===== src/rtl/fir_pkg.sv =====
// Shared types, widths and output limits for the sequential FIR MAC.
package fir_pkg;

    localparam int SAMPLE_W = 12;
    localparam int COEF_W   = 16;
    localparam int DATA_W   = 16;
    localparam int PROD_W   = DATA_W + COEF_W;

    localparam logic signed [DATA_W-1:0] Y_MAX = 16'sh7FFF;
    localparam logic signed [DATA_W-1:0] Y_MIN = 16'sh8000;

    typedef enum logic [1:0] {
        ST_IDLE,
        ST_MAC,
        ST_DRAIN,
        ST_DONE
    } state_t;

    // Offset-binary to two's complement: flip the MSB, then sign-extend.
    function automatic logic signed [DATA_W-1:0] to_signed(
        input logic [SAMPLE_W-1:0] s
    );
        return {{(DATA_W-SAMPLE_W+1){~s[SAMPLE_W-1]}}, s[SAMPLE_W-2:0]};
    endfunction

endpackage


===== src/rtl/sample_buf_ram.sv =====
// Sample history buffer: one write port, one synchronous read port.
module sample_buf_ram #(
    parameter int ADDR_WIDTH = 8,
    parameter int DATA_WIDTH = 16
) (
    input  logic                  clk,
    input  logic                  we,
    input  logic [ADDR_WIDTH-1:0] waddr,
    input  logic [DATA_WIDTH-1:0] wdata,
    input  logic [ADDR_WIDTH-1:0] raddr,
    output logic [DATA_WIDTH-1:0] rdata
);

    logic [DATA_WIDTH-1:0] mem [2**ADDR_WIDTH];

    always_ff @(posedge clk) begin
        if (we) begin
            mem[waddr] <= wdata;
        end
        rdata <= mem[raddr];
    end

endmodule


===== src/rtl/fir_mac_seq.sv =====
// Single-multiplier sequential FIR: one tap per cycle, saturated Q15 output.
module fir_mac_seq
    import fir_pkg::*;
#(
    parameter int ADDR_WIDTH = 8,
    parameter int TAPS       = 64,
    parameter int OUT_SHIFT  = 15
) (
    input  logic                  clk_in,
    input  logic                  rst_n_in,
    input  logic [SAMPLE_W-1:0]   sample_in,
    input  logic                  sample_valid_in,
    output logic                  ready_out,
    output logic [ADDR_WIDTH-1:0] coef_addr_out,
    input  logic [COEF_W-1:0]     coef_in,
    output logic [DATA_W-1:0]     y_out,
    output logic                  y_valid_out,
    output logic                  overrun_out
);

    localparam int ACC_W = PROD_W + ADDR_WIDTH;
    localparam logic [ADDR_WIDTH-1:0] LAST_TAP = ADDR_WIDTH'(TAPS - 1);
    localparam logic [ADDR_WIDTH:0]   FILL_MAX = (ADDR_WIDTH+1)'(TAPS);
    localparam logic signed [ACC_W-1:0] HI = ACC_W'(Y_MAX);
    localparam logic signed [ACC_W-1:0] LO = ACC_W'(Y_MIN);

    state_t state;

    logic [ADDR_WIDTH-1:0] wr_ptr;
    logic [ADDR_WIDTH-1:0] newest;
    logic [ADDR_WIDTH-1:0] rd_addr;
    logic [ADDR_WIDTH:0]   fill;
    logic                  accept;
    logic                  rd_v;
    logic                  rd_mask;
    logic                  prod_v;
    logic signed [DATA_W-1:0] rd_data;
    logic signed [PROD_W-1:0] mul;
    logic signed [PROD_W-1:0] prod;
    logic signed [ACC_W-1:0]  acc;
    logic signed [ACC_W-1:0]  acc_sh;
    logic signed [DATA_W-1:0] y_sat;

    assign ready_out = (state == ST_IDLE);
    assign accept    = sample_valid_in && ready_out;
    assign rd_addr   = newest - coef_addr_out;
    assign mul       = rd_data * $signed(coef_in);
    assign acc_sh    = acc >>> OUT_SHIFT;

    always_comb begin
        if (acc_sh > HI) begin
            y_sat = Y_MAX;
        end else if (acc_sh < LO) begin
            y_sat = Y_MIN;
        end else begin
            y_sat = acc_sh[DATA_W-1:0];
        end
    end

    sample_buf_ram #(
        .ADDR_WIDTH (ADDR_WIDTH),
        .DATA_WIDTH (DATA_W)
    ) u_buf (
        .clk   (clk_in),
        .we    (accept),
        .waddr (wr_ptr),
        .wdata (to_signed(sample_in)),
        .raddr (rd_addr),
        .rdata (rd_data)
    );

    always_ff @(posedge clk_in or negedge rst_n_in) begin
        if (!rst_n_in) begin
            state         <= ST_IDLE;
            coef_addr_out <= '0;
            wr_ptr        <= '0;
            newest        <= '0;
            fill          <= '0;
            rd_v          <= 1'b0;
            rd_mask       <= 1'b0;
            prod_v        <= 1'b0;
            prod          <= '0;
            acc           <= '0;
            y_out         <= '0;
            y_valid_out   <= 1'b0;
            overrun_out   <= 1'b0;
        end else begin
            y_valid_out <= 1'b0;
            // Read-stage tag: taps beyond the fill count contribute zero.
            rd_v    <= (state == ST_MAC);
            rd_mask <= ({1'b0, coef_addr_out} < fill);
            prod_v  <= rd_v;
            if (rd_v && rd_mask) begin
                prod <= mul;
            end else begin
                prod <= '0;
            end
            if (prod_v) begin
                acc <= acc + ACC_W'(prod);
            end
            if (sample_valid_in && !ready_out) begin
                overrun_out <= 1'b1;
            end
            unique case (state)
                ST_IDLE: begin
                    if (accept) begin
                        state         <= ST_MAC;
                        newest        <= wr_ptr;
                        wr_ptr        <= wr_ptr + 1'b1;
                        acc           <= '0;
                        coef_addr_out <= '0;
                        if (fill != FILL_MAX) begin
                            fill <= fill + 1'b1;
                        end
                    end
                end
                ST_MAC: begin
                    if (coef_addr_out == LAST_TAP) begin
                        state         <= ST_DRAIN;
                        coef_addr_out <= '0;
                    end else begin
                        coef_addr_out <= coef_addr_out + 1'b1;
                    end
                end
                ST_DRAIN: begin
                    if (!rd_v && !prod_v) begin
                        state       <= ST_DONE;
                        y_out       <= y_sat;
                        y_valid_out <= 1'b1;
                    end
                end
                ST_DONE: begin
                    state <= ST_IDLE;
                end
                default: begin
                    state <= ST_IDLE;
                end
            endcase
        end
    end

endmodule


===== config.mk =====
export PLATFORM = ihp-sg13g2
export DESIGN_NAME = fir_mac_seq
export DESIGN_NICKNAME = d
export VERILOG_FILES = /design/src/rtl/fir_pkg.sv /design/src/rtl/sample_buf_ram.sv /design/src/rtl/fir_mac_seq.sv
export SDC_FILE = /design/constraint.sdc
export NUM_CORES = 2
export LEC_CHECK = 0
export BUFFER_PORTS_ARGS = -buffer_cell sg13g2_buf_2
export CAP_MARGIN = 40
export CORE_ASPECT_RATIO = 1.75
export CORE_UTILIZATION = 55
export CTS_BUF_LIST = sg13g2_buf_4
export DETAILED_ROUTE_END_ITERATION = 7
export PLACE_DENSITY = 0.81
export REMOVE_ABC_BUFFERS = 1
export SYNTH_ARGS = -nofsm -noshare
export SYNTH_HDL_FRONTEND = slang
export SYNTH_SLANG_ARGS = --single-unit

===== constraint.sdc =====
create_clock -name clk_in -period 4.25 [get_ports clk_in]
set_input_delay 0.425 -clock clk_in [delete_from_list [all_inputs] [get_ports clk_in]]
set_output_delay 0.425 -clock clk_in [all_outputs]
set_load 0.1 [all_outputs]

==> results by group <==
Critical path
  • Most used cell, CP: o21ai_1
  • CP required: 4910 ps
  • CP startpoint: u_buf.rdata[1]
  • Worst-path fanout max: 8
  • CP max-delay cell: dfrbpq_2
  • Reg-to-Reg Start: u_buf.rdata[1]
  • CP Capture Type: flop
  • Crit path launch type: flop
  • Class of the most critical setup path: flop to flop
  • WP buf/inv: 3
  • Critical Path AT: 4860 ps
  • CP top delay family: compound AO/OA/AOI/OAI gates
  • Critical Path Max Stage Delay: 270 ps

Clock tree
  • Clock Pin Slew Worst Setup and Hold Paths: 50 ps
  • CTS buffer count: 610
  • H-tree depth: 7
  • Clk Tree Root Cell: buf_4
  • Clock buffer depth: 4
  • TritonCTS Sinks: 3208
  • CTS tree: built
  • Clock Latency Late Sink: 800 ps

Synthesis
  • Synth warn: 1
  • Avg Cell Area, Syn: 24.8 um^2
  • Number of synthesized register bits: 3208
  • Synthesized area: 0.289 mm^2
  • Gate count of the mapped netlist: 11600
  • Seq/Total Area, Yosys: 54.5%
  • Distinct cells, synth: 39

Detailed routing
  • 1st-iter DRT viols: 6635
  • Total number of vias: 99800
  • Final WL: 552000 um
  • Routed WL per cell: 34.7 um
  • Vias per cell: 6.27
  • Drt first pass iters: 5
  • Final ANT Viol Nets: 0
  • Remaining DRCs: 0

Timing
  • Slew Viols, Final: 0
  • Crit share post-route: 98.9%
  • Layout Skew: 51.0 ps
  • RSZ-0062 raised after global routing: true
  • Slew margin rel.: 51.3%
  • Final count of negative-setup-slack endpoints: 0
  • Pins over their fanout limit: 10
  • Fmax: 238 MHz
  • Slew @ Worst Pin: 1220 ps
  • Final hold violations: 0
  • Final WS setup: 46.0 ps
  • Min Clock Period, post-route: 4200 ps

GRT
  • Grt total ovfl: 0
  • Total GRT Usage: 11.9%
  • Pin count of the biggest net entering global routing: 17
  • First-pass GRT wire length: 807000 um
  • Antenna violations before repair: 11
  • Number of global-route vias before repair: 102000

Finish
  • Core Util, Final: 62.0%
  • Share of cells above drive strength 1: 6.49%
  • Finished Layout Cells: 15900
  • Area Growth Syn to Fin: 12.5%
  • Nets: 15700
  • Fill count: 24300

Worst hold path
  • Hold path startpoint: sample_in[8]
  • Worst Hold Class: primary input to flop

Die
  • N_taps: 0
  • Starting Density: 55.1%
  • Core Area: 0.523 mm^2
  • Die W: 583 um
  • Die Height: 993 um
  • Die area: 0.578 mm^2
  • FP Rows: 253
  • I/O Pins: 58

Place
  • Gp weighted congestion: 0.552
  • Placed Cells: 15000
  • Pre-CTS WS: -313 ps
  • Port buffer count: 57
  • Post-DP HPWL: 432000 um

Power and ir drop
  • LEAKAGE: 14200 nW
  • PD cells: 168 mW/mm^2
  • Total Power: 0.0546 W
  • Worst vdd ir: 4.86 mV

Run
  • Max Cap Violations: 0

Run status
  • Failing checks: max-fanout violations
  • Status: finished, violations left
-- through the flow --
step | area (um^2) | hold WS, ps | TNS (ps)
2_1_floorplan | 299000 | 213 | -561370
6_report | 324000 | 197 | 0
3_3_place_gp | 313000 | 220 | -553
5_1_grt | 324000 | 3.73 | -756
3_5_place_dp | 313000 | 223 | -970
4_1_cts | 324000 | 8.14 | 0
-- flip-flops by register name (all words and copies together) (netlist names) --
| register | cells |
|---|---|
| prod | 28 |
| y_out | 16 |
| fill | 9 |
| rd_v | 1 |
| rd_mask | 1 |
| overrun_out | 1 |
| prod_v | 1 |
| y_valid_out | 1 |
| u_buf.rdata | 12 |
| wr_ptr | 8 |
| state | 2 |
| coef_addr_out | 8 |
| acc | 40 |
| u_buf.mem | 3072 |
| newest | 8 |
-- Yosys cell counts --
master,number,share of area (%)
a21o_1,46,0.20
a21o_2,1,0.0050
a21oi_1,400,1.3
a21oi_2,10,0.050
a221oi_1,27,0.14
a22oi_1,41,0.15
and2_1,74,0.23
and3_1,13,0.057
and4_1,4,0.020
buf_1,1412,3.6
buf_16,12,0.19
buf_2,39,0.12
buf_4,14,0.070
buf_8,32,0.26
dfrbpq_1,3208,54
inv_1,111,0.21
mux2_1,2835,18
mux4_1,1020,13
nand2_1,379,0.95
nand2_2,19,0.072
nand2b_1,59,0.19
nand3_1,62,0.19
nand3b_1,10,0.044
nand4_1,32,0.12
nor2_1,772,1.9
nor2_2,1,0.0038
nor2b_1,56,0.18
nor2b_2,1,0.0044
nor3_1,38,0.12
nor3_2,1,0.0057
nor4_1,13,0.049
nor4_2,2,0.015
o21ai_1,286,0.90
or2_1,64,0.20
or3_1,9,0.040
or4_1,2,0.010
tiehi,1,0.0025
xnor2_1,385,1.9
xor2_1,146,0.73
-- final timing paths --
check | to | slack (ps) | cells past startpoint
min in group asynchronous | overrun_out | 230 | 2
setup / recovery | prod[30] | 50 | 30
hold / removal | u_buf.mem[248][8] | 200 | 3
max in group asynchronous | prod[24] | 3200 | 5
hold reg to reg | prod_v | 240 | 0
setup reg to reg | prod[30] | 50 | 30
-- power breakdown --
group,switching [W],total [W],internal [W]
combinational,0.000808,0.000960,0.000150
sequential,0.0000000000000000000122,0.0406,0.0406
clock,0.00726,0.0131,0.00579
-- routing by layer --
layer   part of all wire [%]  wire, um  global-route usage [%]  up-vias
Metal5                 0.043       238                       0        -
Metal3                    37    202000                    15.7     2654
Metal4                   6.3     35000                    1.53       40
Metal2                    57    315000                    31.8    46700
Metal1                     -         -                       -    50300
-- cells in the final DEF, fill, tap and decap left out, drive strengths merged, types with 13 or more instances in the layout --
master / n
a21o: 47
a21oi: 410
a221oi: 27
a22oi: 41
and2: 74
and3: 13
antennanp: 13
buf: 2472
dfrbpq: 3208
inv: 323
mux2: 2835
mux4: 1020
nand2: 398
nand2b: 59
nand3: 62
nand4: 32
nor2: 773
nor2b: 57
nor3: 39
nor4: 15
o21ai: 286
or2: 64
tiehi: 3084
xnor2: 385
xor2: 146
-- worst register-to-register path, delay by kind of cell, from the launching register on --
family	cells	stage delay (ps)
AO/OA/AOI/OAI	16	2050
flip-flops	1	270
AND/OR/NAND/NOR	5	430
buffers and inverters	3	360
XOR/XNOR	6	930
-- timing repair --
| action | in CTS | in global routing |
|---|---|---|
| cloned | 0 | 0 |
| resized for setup | 3 | 41 |
| hold endpoints to repair | 74 | 4 |
| pin swaps | 7 | 85 |
| setup endpoints to repair | 2 | 25 |
| hold buffers | 9 | 2 |
| setup buffers | 10 | 52 |
-- final cells by class --
type	instances	area (um^2)	share of cell area, %
repair buffers	1834	14800	4.57
multi-input cells	6808	119000	36.6
clock buffers	649	9420	2.90
clock inverters	212	1260	0.388
inverters	111	604	0.186
flip-flops and latches	3208	157000	48.4
diodes	13	70.8	0.0218
tie cells	3084	22400	6.90
-- cell families (layout without fill, tap and decap cells) --
| logic type | Yosys count | count (layout) | synth area share [%] |
|---|---|---|---|
| flops | 3208 | 3208 | 54.5 |
| simple gates | 1611 | 1611 | 4.45 |
| xor+xnor | 531 | 531 | 2.67 |
| other cells | 1 | 3097 | 0.00252 |
| buf+inv | 1620 | 2806 | 4.40 |
| compound gates | 811 | 811 | 2.70 |
| mux | 3855 | 3855 | 31.3 |
Power figures use the tool's default switching activity.
